[config.mk]
export PLATFORM = ihp-sg13g2
export DESIGN_NAME = seven_seg_scan_driver_flat
export DESIGN_NICKNAME = d
export VERILOG_FILES = /design/src/rtl/seven_seg_scan_if.sv /design/src/rtl/seven_seg_scan_driver.sv /design/src/flat_wrapper.sv
export SDC_FILE = /design/constraint.sdc
export NUM_CORES = 1
export LEC_CHECK = 0
export ABC_CLOCK_PERIOD_IN_PS = 1400
export BUFFER_PORTS_ARGS = -buffer_cell sg13g2_buf_2
export CAP_MARGIN = 40
export CORE_ASPECT_RATIO = 2
export CORE_MARGIN = 22
export CORE_UTILIZATION = 52
export CTS_BUF_LIST = sg13g2_buf_16
export DETAILED_ROUTE_END_ITERATION = 8
export PLACE_DENSITY = 0.79
export REMOVE_ABC_BUFFERS = 1
export SETUP_SLACK_MARGIN = 0.02
export SYNTH_ARGS = -nofsm -noshare
export SYNTH_HDL_FRONTEND = slang
export SYNTH_SLANG_ARGS = --single-unit
[constraint.sdc]
create_clock -name clk -period 1.4 [get_ports clk]
set_input_delay 0.21 -clock clk [delete_from_list [all_inputs] [get_ports clk]]
set_output_delay 0.21 -clock clk [all_outputs]
set_load 0.05 [all_outputs]
[src/rtl/seven_seg_scan_if.sv]
// Bundle between the application datapath and the seven-segment scan driver.
//
// Data side (driven by the application, master):
//   value     4*N_DIGITS hex nibbles, nibble k = digit k, digit 0 rightmost
//   dp_in     decimal point request per digit, 1 = lit
//   load      one-cycle strobe capturing value/dp_in into the shadow registers
//   digit_en  live per-digit enable, 0 = anode always off
//   blank_lz  1 = blank leading zeros
// Display side (driven by the scan driver, slave):
//   segments  active-low segments, bit order gfedcba (bit0 = a)
//   dp        active-low decimal point
//   anodes    active-low anode select
//   pending   shadow holds data not yet displayed
//   frame_done one-cycle pulse at each frame boundary
//
// Handshake: there is no backpressure. load is a pure strobe and is accepted
// on every rising edge it is high; a later load before the next frame
// boundary simply replaces the earlier shadow contents.
interface seven_seg_scan_if #(
    parameter int N_DIGITS = 8
);
    logic [4*N_DIGITS-1:0] value;
    logic [N_DIGITS-1:0]   dp_in;
    logic                  load;
    logic [N_DIGITS-1:0]   digit_en;
    logic                  blank_lz;
    logic [6:0]            segments;
    logic                  dp;
    logic [N_DIGITS-1:0]   anodes;
    logic                  pending;
    logic                  frame_done;

    modport master (
        output value, dp_in, load, digit_en, blank_lz,
        input  segments, dp, anodes, pending, frame_done
    );

    modport slave (
        input  value, dp_in, load, digit_en, blank_lz,
        output segments, dp, anodes, pending, frame_done
    );
endinterface

[src/rtl/seven_seg_scan_driver.sv]
// Time-multiplexed, double-buffered seven-segment driver for a common-anode
// display bank.
//
// Ports:
//   clk        system clock, rising edge
//   rst_n      asynchronous active-low reset
//   bus        seven_seg_scan_if slave: data/strobe in, segment/anode pins out
//   phase_dbg  current slot phase (0 = BLANK, 1 = SHOW)
//
// Each digit slot lasts REFRESH_DIV cycles; the first BLANK_CYCLES of a slot
// keep every anode off so the previous digit's pattern cannot ghost onto the
// next anode. New data is staged in a shadow register and only copied into
// the active register at a frame boundary, so a frame never mixes two loads.
// All pin outputs are registered and update together on one edge.
module seven_seg_scan_driver #(
    parameter int N_DIGITS     = 8,
    parameter int REFRESH_DIV  = 100000,
    parameter int BLANK_CYCLES = 1
) (
    input  logic             clk,
    input  logic             rst_n,
    seven_seg_scan_if.slave  bus,
    output logic             phase_dbg
);
    localparam int TW = $clog2(REFRESH_DIV);
    localparam int IW = $clog2(N_DIGITS);
    localparam logic [TW-1:0]       TICK_LAST  = TW'(REFRESH_DIV - 1);
    localparam logic [TW-1:0]       BLANK_LAST = TW'(BLANK_CYCLES - 1);
    localparam logic [IW-1:0]       IDX_LAST   = IW'(N_DIGITS - 1);
    localparam logic [N_DIGITS-1:0] ANODE_ONE  = N_DIGITS'(1);

    typedef enum logic {
        PH_BLANK = 1'b0,
        PH_SHOW  = 1'b1
    } phase_t;

    // With no blank gap a slot is SHOW from its first tick.
    localparam phase_t PH_FIRST = (BLANK_CYCLES > 0) ? PH_BLANK : PH_SHOW;

    phase_t                phase;
    logic [TW-1:0]         tick;
    logic [IW-1:0]         idx;
    logic [4*N_DIGITS-1:0] shadow_val;
    logic [N_DIGITS-1:0]   shadow_dp;
    logic [4*N_DIGITS-1:0] active_val;
    logic [N_DIGITS-1:0]   active_dp;

    logic       boundary;
    logic [3:0] cur_nib;
    logic       cur_dp;
    logic       cur_en;
    logic       upper_nz;
    logic       lz_blank;
    logic       lit;

    assign phase_dbg = (phase == PH_SHOW);
    assign boundary  = (tick == TICK_LAST) && (idx == IDX_LAST);

    function automatic logic [6:0] seg_decode(input logic [3:0] nib);
        logic [6:0] s;
        case (nib)
            4'h0:    s = 7'h40;
            4'h1:    s = 7'h79;
            4'h2:    s = 7'h24;
            4'h3:    s = 7'h30;
            4'h4:    s = 7'h19;
            4'h5:    s = 7'h12;
            4'h6:    s = 7'h02;
            4'h7:    s = 7'h78;
            4'h8:    s = 7'h00;
            4'h9:    s = 7'h10;
            4'hA:    s = 7'h08;
            4'hB:    s = 7'h03;
            4'hC:    s = 7'h46;
            4'hD:    s = 7'h21;
            4'hE:    s = 7'h06;
            default: s = 7'h0E;
        endcase
        return s;
    endfunction

    // Select the current digit's data, and find whether any nibble at or
    // above the current position is non-zero (leading-zero detection).
    always_comb begin
        cur_nib  = 4'h0;
        cur_dp   = 1'b0;
        cur_en   = 1'b0;
        upper_nz = 1'b0;
        for (int k = 0; k < N_DIGITS; k++) begin
            if (IW'(k) == idx) begin
                cur_nib = active_val[k*4 +: 4];
                cur_dp  = active_dp[k];
                cur_en  = bus.digit_en[k];
            end
            if ((IW'(k) >= idx) && (active_val[k*4 +: 4] != 4'h0)) begin
                upper_nz = 1'b1;
            end
        end
    end

    // Digit 0 is never blanked so that a zero value still shows "0".
    assign lz_blank = bus.blank_lz && (idx != '0) && !upper_nz;
    // A blanked digit still lights if it has to show its decimal point.
    assign lit      = (phase == PH_SHOW) && cur_en && !(lz_blank && !cur_dp);

    always_ff @(posedge clk or negedge rst_n) begin
        if (!rst_n) begin
            phase          <= PH_FIRST;
            tick           <= '0;
            idx            <= '0;
            shadow_val     <= '0;
            shadow_dp      <= '0;
            active_val     <= '0;
            active_dp      <= '0;
            bus.pending    <= 1'b0;
            bus.frame_done <= 1'b0;
            bus.segments   <= 7'h7F;
            bus.dp         <= 1'b1;
            bus.anodes     <= '1;
        end else begin
            // Slot phase and scan position.
            if (tick == TICK_LAST) begin
                tick  <= '0;
                phase <= PH_FIRST;
                idx   <= (idx == IDX_LAST) ? '0 : idx + 1'b1;
            end else begin
                tick <= tick + 1'b1;
                if ((BLANK_CYCLES > 0) && (tick == BLANK_LAST)) begin
                    phase <= PH_SHOW;
                end
            end

            bus.frame_done <= boundary;

            // Double buffer. A load on the boundary cycle bypasses the shadow
            // so it is shown in the very next frame with nothing left pending.
            if (bus.load && boundary) begin
                shadow_val  <= bus.value;
                shadow_dp   <= bus.dp_in;
                active_val  <= bus.value;
                active_dp   <= bus.dp_in;
                bus.pending <= 1'b0;
            end else if (bus.load) begin
                shadow_val  <= bus.value;
                shadow_dp   <= bus.dp_in;
                bus.pending <= 1'b1;
            end else if (boundary) begin
                if (bus.pending) begin
                    active_val <= shadow_val;
                    active_dp  <= shadow_dp;
                end
                bus.pending <= 1'b0;
            end

            // Pins: segments, dp and anodes always switch on the same edge.
            if (lit) begin
                bus.anodes   <= ~(ANODE_ONE << idx);
                bus.segments <= lz_blank ? 7'h7F : seg_decode(cur_nib);
                bus.dp       <= ~cur_dp;
            end else begin
                bus.anodes   <= '1;
                bus.segments <= 7'h7F;
                bus.dp       <= 1'b1;
            end
        end
    end
endmodule

[src/flat_wrapper.sv]
// flat-port wrapper written by rule: the top's interface ports become plain ports
module seven_seg_scan_driver_flat 
#(
    parameter int N_DIGITS     = 8,
    parameter int REFRESH_DIV  = 100000,
    parameter int BLANK_CYCLES = 1
)
  (clk, rst_n, phase_dbg, bus_value, bus_dp_in, bus_load, bus_digit_en, bus_blank_lz, bus_segments, bus_dp, bus_anodes, bus_pending, bus_frame_done);
  seven_seg_scan_if #(.N_DIGITS(N_DIGITS)) bus_i ();
  input  logic clk;
  input  logic rst_n;
  output logic phase_dbg;
  input wire logic [$bits(bus_i.value)-1:0] bus_value;
  input wire logic [$bits(bus_i.dp_in)-1:0] bus_dp_in;
  input wire logic [$bits(bus_i.load)-1:0] bus_load;
  input wire logic [$bits(bus_i.digit_en)-1:0] bus_digit_en;
  input wire logic [$bits(bus_i.blank_lz)-1:0] bus_blank_lz;
  output wire logic [$bits(bus_i.segments)-1:0] bus_segments;
  output wire logic [$bits(bus_i.dp)-1:0] bus_dp;
  output wire logic [$bits(bus_i.anodes)-1:0] bus_anodes;
  output wire logic [$bits(bus_i.pending)-1:0] bus_pending;
  output wire logic [$bits(bus_i.frame_done)-1:0] bus_frame_done;
  assign bus_i.value = bus_value;
  assign bus_i.dp_in = bus_dp_in;
  assign bus_i.load = bus_load;
  assign bus_i.digit_en = bus_digit_en;
  assign bus_i.blank_lz = bus_blank_lz;
  assign bus_segments = bus_i.segments;
  assign bus_dp = bus_i.dp;
  assign bus_anodes = bus_i.anodes;
  assign bus_pending = bus_i.pending;
  assign bus_frame_done = bus_i.frame_done;
  seven_seg_scan_driver #(.N_DIGITS(N_DIGITS), .REFRESH_DIV(REFRESH_DIV), .BLANK_CYCLES(BLANK_CYCLES)) u_core (.clk(clk), .rst_n(rst_n), .bus(bus_i), .phase_dbg(phase_dbg));
endmodule
==> results of run 1 <==
layout make-up:
cell class | count | area (um^2)
Fill cell | 623 | 4551
Clock inverter | 9 | 48.99
Multi-Input combinational cell | 241 | 3558
Sequential cell | 119 | 5837
Inverter | 23 | 125.2
Clock buffer | 49 | 2223
Timing Repair Buffer | 174 | 1802
state kept, by name (all words and copies together), names as in the netlist:
name                   flops
u_core.bus.pending         1
u_core.bus.dp              1
u_core.phase_dbg           1
u_core.idx                 3
u_core.bus.frame_done      1
u_core.tick               17
u_core.bus.segments        7
u_core.shadow_val         32
u_core.active_dp           8
u_core.active_val         32
u_core.shadow_dp           8
u_core.bus.anodes          8
repair_timing:
item,4_1_cts,5_1_grt
setup buffers,13,13
gates cloned,0,0
resized for setup,19,30
endpoints found under the setup margin,36,61
pin swaps,5,8
critical path, delay by kind of cell (launching register included):
| family | cells | cell delay [ns] |
|---|---|---|
| AND/OR/NAND/NOR | 5 | 0.79 |
| buffers and inverters | 2 | 0.22 |
| flip-flops | 1 | 0.18 |
| multiplexers | 1 | 0.14 |
kinds of logic after synthesis:
logic type / after synthesis / share of synthesized area, %
buf+inv: 48 / 4.361
flops: 119 / 60.13
mux: 98 / 19.99
compound gates: 24 / 2.676
xor+xnor: 19 / 2.845
simple gates: 100 / 9.994
where the power goes:
group	internal, mW	switching [mW]	total [mW]
sequential	4.69	0.0212	4.71
clock	5.08	1.65	6.73
combinational	0.142	0.151	0.294
placed cells by master (no fill, tap or decap), types with 6 or more instances in the layout:
master	synthesis	routed
dfrbpq_1	119	115
buf_2	3	92
mux2_1	90	90
buf_1	13	61
buf_16	0	52
inv_1	23	32
nor4_1	19	15
buf_8	5	14
xnor2_1	13	13
nand2_1	13	11
nand3_1	10	10
nor2_1	11	10
and2_1	8	8
mux4_1	8	8
o21ai_1	8	8
nor2b_1	6	6
a221oi_1	6	6
nor4_2	2	6
xor2_1	6	6
layer usage:
| metal | track usage [%] | vias up | wire length (um) |
|---|---|---|---|
| Metal1 | - | 1968 | - |
| Metal2 | 23.44 | 1994 | 11710 |
| Metal3 | 10.96 | 184 | 7946 |
| Metal4 | 0.4680 | 6 | 1327 |
| Metal5 | 0 | - | 11 |
path summary, 6_finish.rpt:
check | depth (start not counted) | slack (ns) | endpoint
max | 8 | -0.05 | u_core.active_val[2]$_DFFE_PN0P_
min | 2 | 0.14 | u_core.shadow_val[6]$_DFFE_PN0P_
max reg2reg | 8 | -0.05 | u_core.active_val[2]$_DFFE_PN0P_
min reg2reg | 1 | 0.31 | u_core.tick[11]$_DFF_PN0_
max in group asynchronous | 4 | 0.72 | u_core.active_val[7]$_DFFE_PN0P_
min in group asynchronous | 2 | 0.21 | u_core.tick[11]$_DFF_PN0_
==> results.cfg, run 1 <==
[outcome]
outcome = finished with violations
violations = fanout limit, setup timing

[floorplan]
tapcell.inserted = 0
die_w_um = 140.5
rows = 50
die_area_um2 = 33320
initial_core_util_pct = 53.43
dieHeight_um = 237.1
core_area_um2 = 18140
num_io_pins = 71

[critical_path]
slowest_delay_ns = 0.23
start_kind = flip-flop
reg2reg_from = u_core.tick[3]$_DFF_PN0_
startpoint = u_core.tick[3]$_DFF_PN0_
critical_path_arrival_ns = 1.62
critical_path.slowest_cell = and4_2
path_class = flip-flop to flip-flop
cp.required_ns = 1.56
worstPathCellList = and4_2 > nand2_2 > nor4_2 > and4_2 > nand2_2 > buf_1 > buf_8 > mux2_1
worst-path-max-fanout = 7
crit_path_end_kind = flip-flop

[grt]
grt_max_degree = 17
overflow = 0
antenna_found_initial = 0
grt_pass1_vias = 4103
grt_first_pass_wirelength_um = 29940
grt_use_total_pct = 8.293

[synthesis]
yosys-top-cells-count = dfrbpq_1 (119), mux2_1 (90), inv_1 (23), nor4_1 (19)
synthTopCellsByArea = dfrbpq_1 (60%), mux2_1 (17%), mux4_1 (3.1%)
ys.warnings.count = 1
syn_inst = 408
synth_seq_cells = 119
synth.avg_cell_area_um2 = 23.76
yosysUniqueCellTypes = 31
synth_area_um2 = 9694
synth.most_common_cell = dfrbpq_1
ys_seq_area_share_pct = 60.13
yosysTopAreaCell = dfrbpq_1
synthFlopType = dfrbpq_1
synth_top_area_share_pct = 60.13

[sta]
layout_setup_ws_ns = -0.05414
tightest_slew_ns = 0.2701
final-max-slew-violation-count = 0
post-route-period-util_pct = 103.9
fin_skew_ns = 0.005655
whs_ns = 0.1354
rsz0062_at_grt = yes
finalCriticalPeriod_ns = 1.454
drv_fanout = 1
slew_headroom_pct = 89.23
max_freq_mhz = 687.7
finalSetupViolations = 42
tns_ns = -1.129
hold_viol = 0

[placed_design]
dp_hpwl_um = 13030
dpl.cell_count = 531
gp_congestion = 0.5127
pre_cts_slack_ns = -0.1555
placed_area_um2 = 10760
portBuffers = 70

[route]
vias = 4152
vias_per_cell = 6.751
drt_iter0_markers = 268
wl_per_cell_um = 34.13
wl_um = 20990
first_pass_iters = 4
ant_nets = 0
remaining_drc_errors = 0

[finish]
syn2layout_area_growth_pct = 40.22
final_net_count = 660
design_area_um2 = 13590
finalCoreUtilization_pct = 74.92
antennaDiodeCount = 0
drive_above_1_share_pct = 30.73
final_cells = 615

[power]
powerDensity_nw_per_um2 = 863.5
ir_drop_mv = 7.011
p_leak_nw = 442.9
power_mw = 11.74

[flow_run]
maxCapViolCount = 0

[clock_tree]
cts_num_sinks = 119
cts_max_path_buffers = 3
cts_tree = built
clk_pin_slew_worst_paths_ns = 0.02
cts_root_buf = buf_16
cts_buffers = 49
cts-hold-fix-buffers = 0
htree_num_levels = 5
clk_latency_ns = 0.28

[min_path]
worstHoldStart = bus_value[6]
hold_path.class = input pin to flip-flop
(Power assumes the default switching activity.)
==> run 2, diff against run 1 <==
--- a/config.mk
+++ b/config.mk
@@ -6,7 +6,7 @@
 export NUM_CORES = 1
 export LEC_CHECK = 0
 export ABC_CLOCK_PERIOD_IN_PS = 1400
-export BUFFER_PORTS_ARGS = -buffer_cell sg13g2_buf_2
+export BUFFER_PORTS_ARGS = -buffer_cell sg13g2_buf_1
 export CAP_MARGIN = 40
 export CORE_ASPECT_RATIO = 2
 export CORE_MARGIN = 22
==> run 2 against run 1 <==
The run still ends with fanout limit, setup timing unresolved. Via count is 6.5% lower. Count of clock-buffer cells in the layout stayed put. Sequential power about the same. Hold slack got worse by 0.0014 ns. Fmax increased by 3.2%. Clock power is 0.6% lower. Largest power group unchanged.
==> results.cfg, run 2 (synthesized netlist as in run 1, its figures left out) <==
[clock_tree]
htree_num_levels = 5
cts_num_sinks = 119
cts_tree = built
clk_pin_slew_worst_paths_ns = 0.02
cts_root_buf = buf_16
clk_latency_ns = 0.29
cts_max_path_buffers = 3
cts_buffers = 49

[grt]
antenna_found_initial = 0
grt_pass1_vias = 3956
grt_max_degree = 17
grt_use_total_pct = 7.917
overflow = 0
grt_first_pass_wirelength_um = 28690

[route]
dr_wl_metal4_um = 1008
remaining_drc_errors = 0
vias = 3882
wl_um = 18840
first_pass_iters = 4
ant_nets = 0
wl_metal3_um = 7079
drt_iter0_markers = 218
wl_metal2_um = 10740
vias_per_cell = 6.535
wl_per_cell_um = 31.71

[placed_design]
portBuffers = 70
gp_congestion = 0.5020
dpl.cell_count = 523
pre_cts_slack_ns = -0.01200
dp_hpwl_um = 12920

[floorplan]
die_area_um2 = 33320
tapcell.inserted = 0
dieHeight_um = 237.1
initial_core_util_pct = 53.43
die_w_um = 140.5
num_io_pins = 71
rows = 50
core_area_um2 = 18140

[sta]
post-route-period-util_pct = 100.6
slew_headroom_pct = 88.22
drv_fanout = 1
finalCriticalPeriod_ns = 1.409
rsz0062_at_grt = yes
tightest_slew_ns = 0.2955
hold_viol = 0
max_freq_mhz = 709.8
final-max-slew-violation-count = 0
layout_setup_ws_ns = -0.008873
fin_skew_ns = 0.01533
finalSetupViolations = 11

[critical_path]
critical-path-top-delay-family = simple AND/OR/NAND/NOR gates
worst-path-max-fanout = 7
critical_path.slowest_cell = and4_2
slowest_delay_ns = 0.23
rrSetupSlack_ns = -0.009
crit_path_end_kind = flip-flop
cp.required_ns = 1.55
start_kind = flip-flop
crit_buf_inv = 2
worstPathCellList = nor3_1 > nand2_2 > nor4_2 > and4_2 > nand2_2 > buf_8 > buf_8 > mux2_1
critical_path_arrival_ns = 1.56
path_class = flip-flop to flip-flop

[finish]
drive_above_1_share_pct = 17.00
reg.largest.list = u_core.active_val (32), u_core.shadow_val (32), u_core.tick (17)
final_net_count = 639
final_common_cell = buf_1
antennaDiodeCount = 0
final_cells = 594
syn2layout_area_growth_pct = 35.95
mostFrequentLayoutCells = buf_1 (122), dfrbpq_1 (114), mux2_1 (90)

[outcome]
outcome = finished with violations
violations = fanout limit, setup timing

[power]
powerDensity_nw_per_um2 = 885.8
p_leak_nw = 454.5
ir_drop_mv = 11.82

[flow_run]
maxCapViolCount = 0

[min_path]
hold_path.class = input pin to flip-flop
run 2: layer usage:
layer	global-route usage (%)	part of all wire, %	vias to the layer above
Metal1	-	-	1929
Metal3	10.05	38	132
Metal2	22.89	57	1819
Metal5	0	0.016	-
Metal4	0.4821	5.4	2
run 2: worst paths after layout:
check / start / end / cells after the start
setup / recovery: u_core.tick[12]$_DFF_PN0_ / u_core.active_val[8]$_DFFE_PN0P_ / 8
hold / removal: bus_dp_in[7] / u_core.shadow_dp[7]$_DFFE_PN0P_ / 2
setup reg to reg: u_core.tick[12]$_DFF_PN0_ / u_core.active_val[8]$_DFFE_PN0P_ / 8
hold reg to reg: u_core.tick[12]$_DFF_PN0_ / u_core.tick[12]$_DFF_PN0_ / 1
max in group asynchronous: rst_n / u_core.active_val[15]$_DFFE_PN0P_ / 3
min in group asynchronous: rst_n / u_core.bus.frame_done$_DFF_PN0_ / 1
run 2: layout make-up:
cell class	count	area, um^2
flip-flops and latches	119	5839
multi-input cells	241	3498
fillers	658	4964
clock inverters	9	48.99
inverters	23	125.2
clock buffers	49	2223
repair buffers	153	1446
run 2: what timing repair did:
action / CTS / global route
gates resized for setup: 11 / 23
hold buffers: 0 / 0
setup endpoints to repair: 51 / 59
setup buffers: 8 / 6
pin swaps: 4 / 9
run 2: per-stage QoR:
| step | TNS [ns] | total power, mW | hold slack, ns | util, % | instance area [um^2] |
|---|---|---|---|---|---|
| after floorplan | -18.46 | 4.851 | 0.2666 | - | 9397 |
| after global placement | 0 | 5.002 | 0.2813 | 58.72 | 10650 |
| after detailed placement | -0.02952 | 5.010 | 0.2824 | 58.72 | 10650 |
| after CTS | 0 | 11.69 | 0.1155 | 71.85 | 13040 |
| after global routing | -3.783 | 11.90 | 0.1187 | 72.64 | 13180 |
| final | -0.04725 | 11.67 | 0.1340 | 72.64 | 13180 |
run 2: power breakdown:
group          switching, mW  internal (mW)
clock network           1.61           5.08
logic                  0.145          0.129
registers             0.0215           4.69
==> run 3, diff against run 2 <==
--- a/config.mk
+++ b/config.mk
@@ -5,15 +5,15 @@
 export SDC_FILE = /design/constraint.sdc
 export NUM_CORES = 1
 export LEC_CHECK = 0
-export ABC_CLOCK_PERIOD_IN_PS = 1400
+export ABC_CLOCK_PERIOD_IN_PS = 1500
 export BUFFER_PORTS_ARGS = -buffer_cell sg13g2_buf_1
 export CAP_MARGIN = 40
 export CORE_ASPECT_RATIO = 2
 export CORE_MARGIN = 22
-export CORE_UTILIZATION = 52
+export CORE_UTILIZATION = 55
 export CTS_BUF_LIST = sg13g2_buf_16
 export DETAILED_ROUTE_END_ITERATION = 8
-export PLACE_DENSITY = 0.79
+export PLACE_DENSITY = 0.8
 export REMOVE_ABC_BUFFERS = 1
 export SETUP_SLACK_MARGIN = 0.02
 export SYNTH_ARGS = -nofsm -noshare
==> constraint.sdc (replaced) <==
create_clock -name clk -period 1.5 [get_ports clk]
set_input_delay 0.225 -clock clk [delete_from_list [all_inputs] [get_ports clk]]
set_output_delay 0.225 -clock clk [all_outputs]
set_load 0.05 [all_outputs]
==> run 3 against run 2 <==
The flow finishes with violations (fanout limit). Highest routed layer unchanged. Cell count up 0.34%. Worst setup slack better by 0.078 ns. Flip-flop and latch count unchanged.
==> results.cfg, run 3 (synthesized netlist as in run 1, its figures left out) <==
[outcome]
outcome = finished with violations
violations = fanout limit

[critical_path]
setup.worst_path.end = u_core.bus.segments[3]$_DFF_PN1_
slowest_delay_ns = 0.24
worstPathCellList = buf_8 > buf_2 > mux4_1 > and2_1 > a21oi_1 > buf_2 > xnor2_1 > nor3_1 > nor3_1
start_kind = flip-flop
crit_path_end_kind = flip-flop
worst-path-max-fanout = 8
reg2reg_to = u_core.bus.segments[3]$_DFF_PN1_
startpoint = u_core.idx[2]$_DFFE_PN0P_
rrSetupSlack_ns = 0.07
path_class = flip-flop to flip-flop
reg2reg_from = u_core.idx[2]$_DFFE_PN0P_
ff2ff_path_depth = 9
critical-path-top-delay-family = simple AND/OR/NAND/NOR gates
cp.depth = 9
crit_buf_inv = 3
cp.required_ns = 1.65
critical_path.slowest_cell = mux4_1
critical_path_arrival_ns = 1.58

[floorplan]
initial_core_util_pct = 55.92
tapcell.inserted = 0
dieHeight_um = 231.8
rows = 49
die_area_um2 = 31950
core_area_um2 = 17340
die_w_um = 137.9
num_io_pins = 71

[power]
p_seq_share_pct = 40.2
powerDensity_nw_per_um2 = 841.8
internal-power_mw = 9.233
switching_share_pct = 15.69
clkPwrFrac_pct = 57.5
power.share.combinational_pct = 2.3
power_mw = 10.95
p_leak_nw = 407.4
power_switching_mw = 1.718
ir_drop_mv = 9.393

[grt]
grt_use_total_pct = 8.660
overflow = 0
grt_max_degree = 17
grt_first_pass_wirelength_um = 30320
grt_pass1_vias = 4147
antenna_found_initial = 0

[clock_tree]
cts_root_buf = buf_16
cts_tree = built
cts_max_path_buffers = 3
clk_pin_slew_worst_paths_ns = 0.02
cts_buffers = 49
clk_latency_ns = 0.29
cts_num_sinks = 119
htree_num_levels = 5

[placed_design]
gp_congestion = 0.5329
portBuffers = 70
pre_cts_slack_ns = -0.03148
dp_hpwl_um = 12880

[finish]
final_net_count = 641
finalCoreUtilization_pct = 75.04
reg.largest.list = u_core.active_val (32), u_core.shadow_val (32), u_core.tick (17)
drive_above_1_share_pct = 15.60
antennaDiodeCount = 0
multi_input_area_um2 = 3493
final_common_cell = buf_1
regArea_um2 = 5835
fillers = 615
mostFrequentLayoutCells = buf_1 (128), dfrbpq_1 (116), mux2_1 (90)
syn2layout_area_growth_pct = 34.19

[route]
vias_per_cell = 6.641
vias = 3958
drt_iter0_markers = 233
ant_nets = 0
remaining_drc_errors = 0
wl_um = 19750
first_pass_iters = 4
wl_per_cell_um = 33.14

[sta]
finalCriticalPeriod_ns = 1.430
tightest_slew_ns = 0.2805
tns_ns = 0
hold_viol = 0
layout_setup_ws_ns = 0.06952
drv_fanout = 1
max_freq_mhz = 699.1
slew_headroom_pct = 88.81
fin_skew_ns = 0.006072
finalSetupViolations = 0
post-route-period-util_pct = 95.37
final-max-slew-violation-count = 0

[min_path]
hold_path.class = input pin to flip-flop

[flow_run]
maxCapViolCount = 0
## run 3: final cells by class
type,instances,share of cell area [%]
Sequential cell,119,44.85
Clock buffer,49,17.09
Multi-Input combinational cell,241,26.85
Inverter,23,0.9623
Timing Repair Buffer,155,9.875
Clock inverter,9,0.3766
## run 3: how the worst min path moves through the flow
stage | from | endpoint | depth (start not counted)
final | bus_dp_in[3] | u_core.shadow_dp[3]$_DFFE_PN0P_ | 2
after global routing | bus_dp_in[4] | u_core.shadow_dp[4]$_DFFE_PN0P_ | 2
after CTS | bus_dp_in[3] | u_core.shadow_dp[3]$_DFFE_PN0P_ | 2
after detailed placement | u_core.tick[12]$_DFF_PN0_ | u_core.tick[12]$_DFF_PN0_ | 1
after global placement | u_core.tick[3]$_DFF_PN0_ | u_core.tick[3]$_DFF_PN0_ | 1
after floorplan | u_core.tick[12]$_DFF_PN0_ | u_core.tick[12]$_DFF_PN0_ | 1
## run 3: timing repair
item	in CTS	in global routing
endpoints found under the setup margin	50	51
resized for setup	3	21
pin swaps	1	5
hold buffers	0	0
setup buffers	3	4
## run 3: metrics by stage
step / cells / area, um^2 / hold slack, ns
2_1_floorplan: 383 / 9397 / 0.2666
3_3_place_gp: 531 / 10560 / 0.2827
3_5_place_dp: 531 / 10560 / 0.2900
4_1_cts: 592 / 12880 / 0.1285
5_1_grt: 596 / 13010 / 0.1404
6_report: 596 / 13010 / 0.1504
## run 3: power by group through the flow
| stage | clock [mW] | combinational (mW) | sequential (mW) |
|---|---|---|---|
| after global placement | 0 | 0.239 | 4.42 |
| after CTS | 6.30 | 0.255 | 4.40 |
| after floorplan | 0 | 0.107 | 4.42 |
| final | 6.29 | 0.255 | 4.40 |
| after global routing | 6.47 | 0.279 | 4.41 |
| after detailed placement | 0 | 0.245 | 4.43 |
## run 3: layer usage
| metal | wire [um] | up-vias | track usage [%] | part of all wire, % |
|---|---|---|---|---|
| Metal5 | 5 | - | 0 | 0.025 |
| Metal4 | 1452 | 2 | 0.9298 | 7.4 |
| Metal3 | 7255 | 177 | 11.07 | 37 |
| Metal2 | 11040 | 1846 | 24.50 | 56 |
| Metal1 | - | 1933 | - | - |
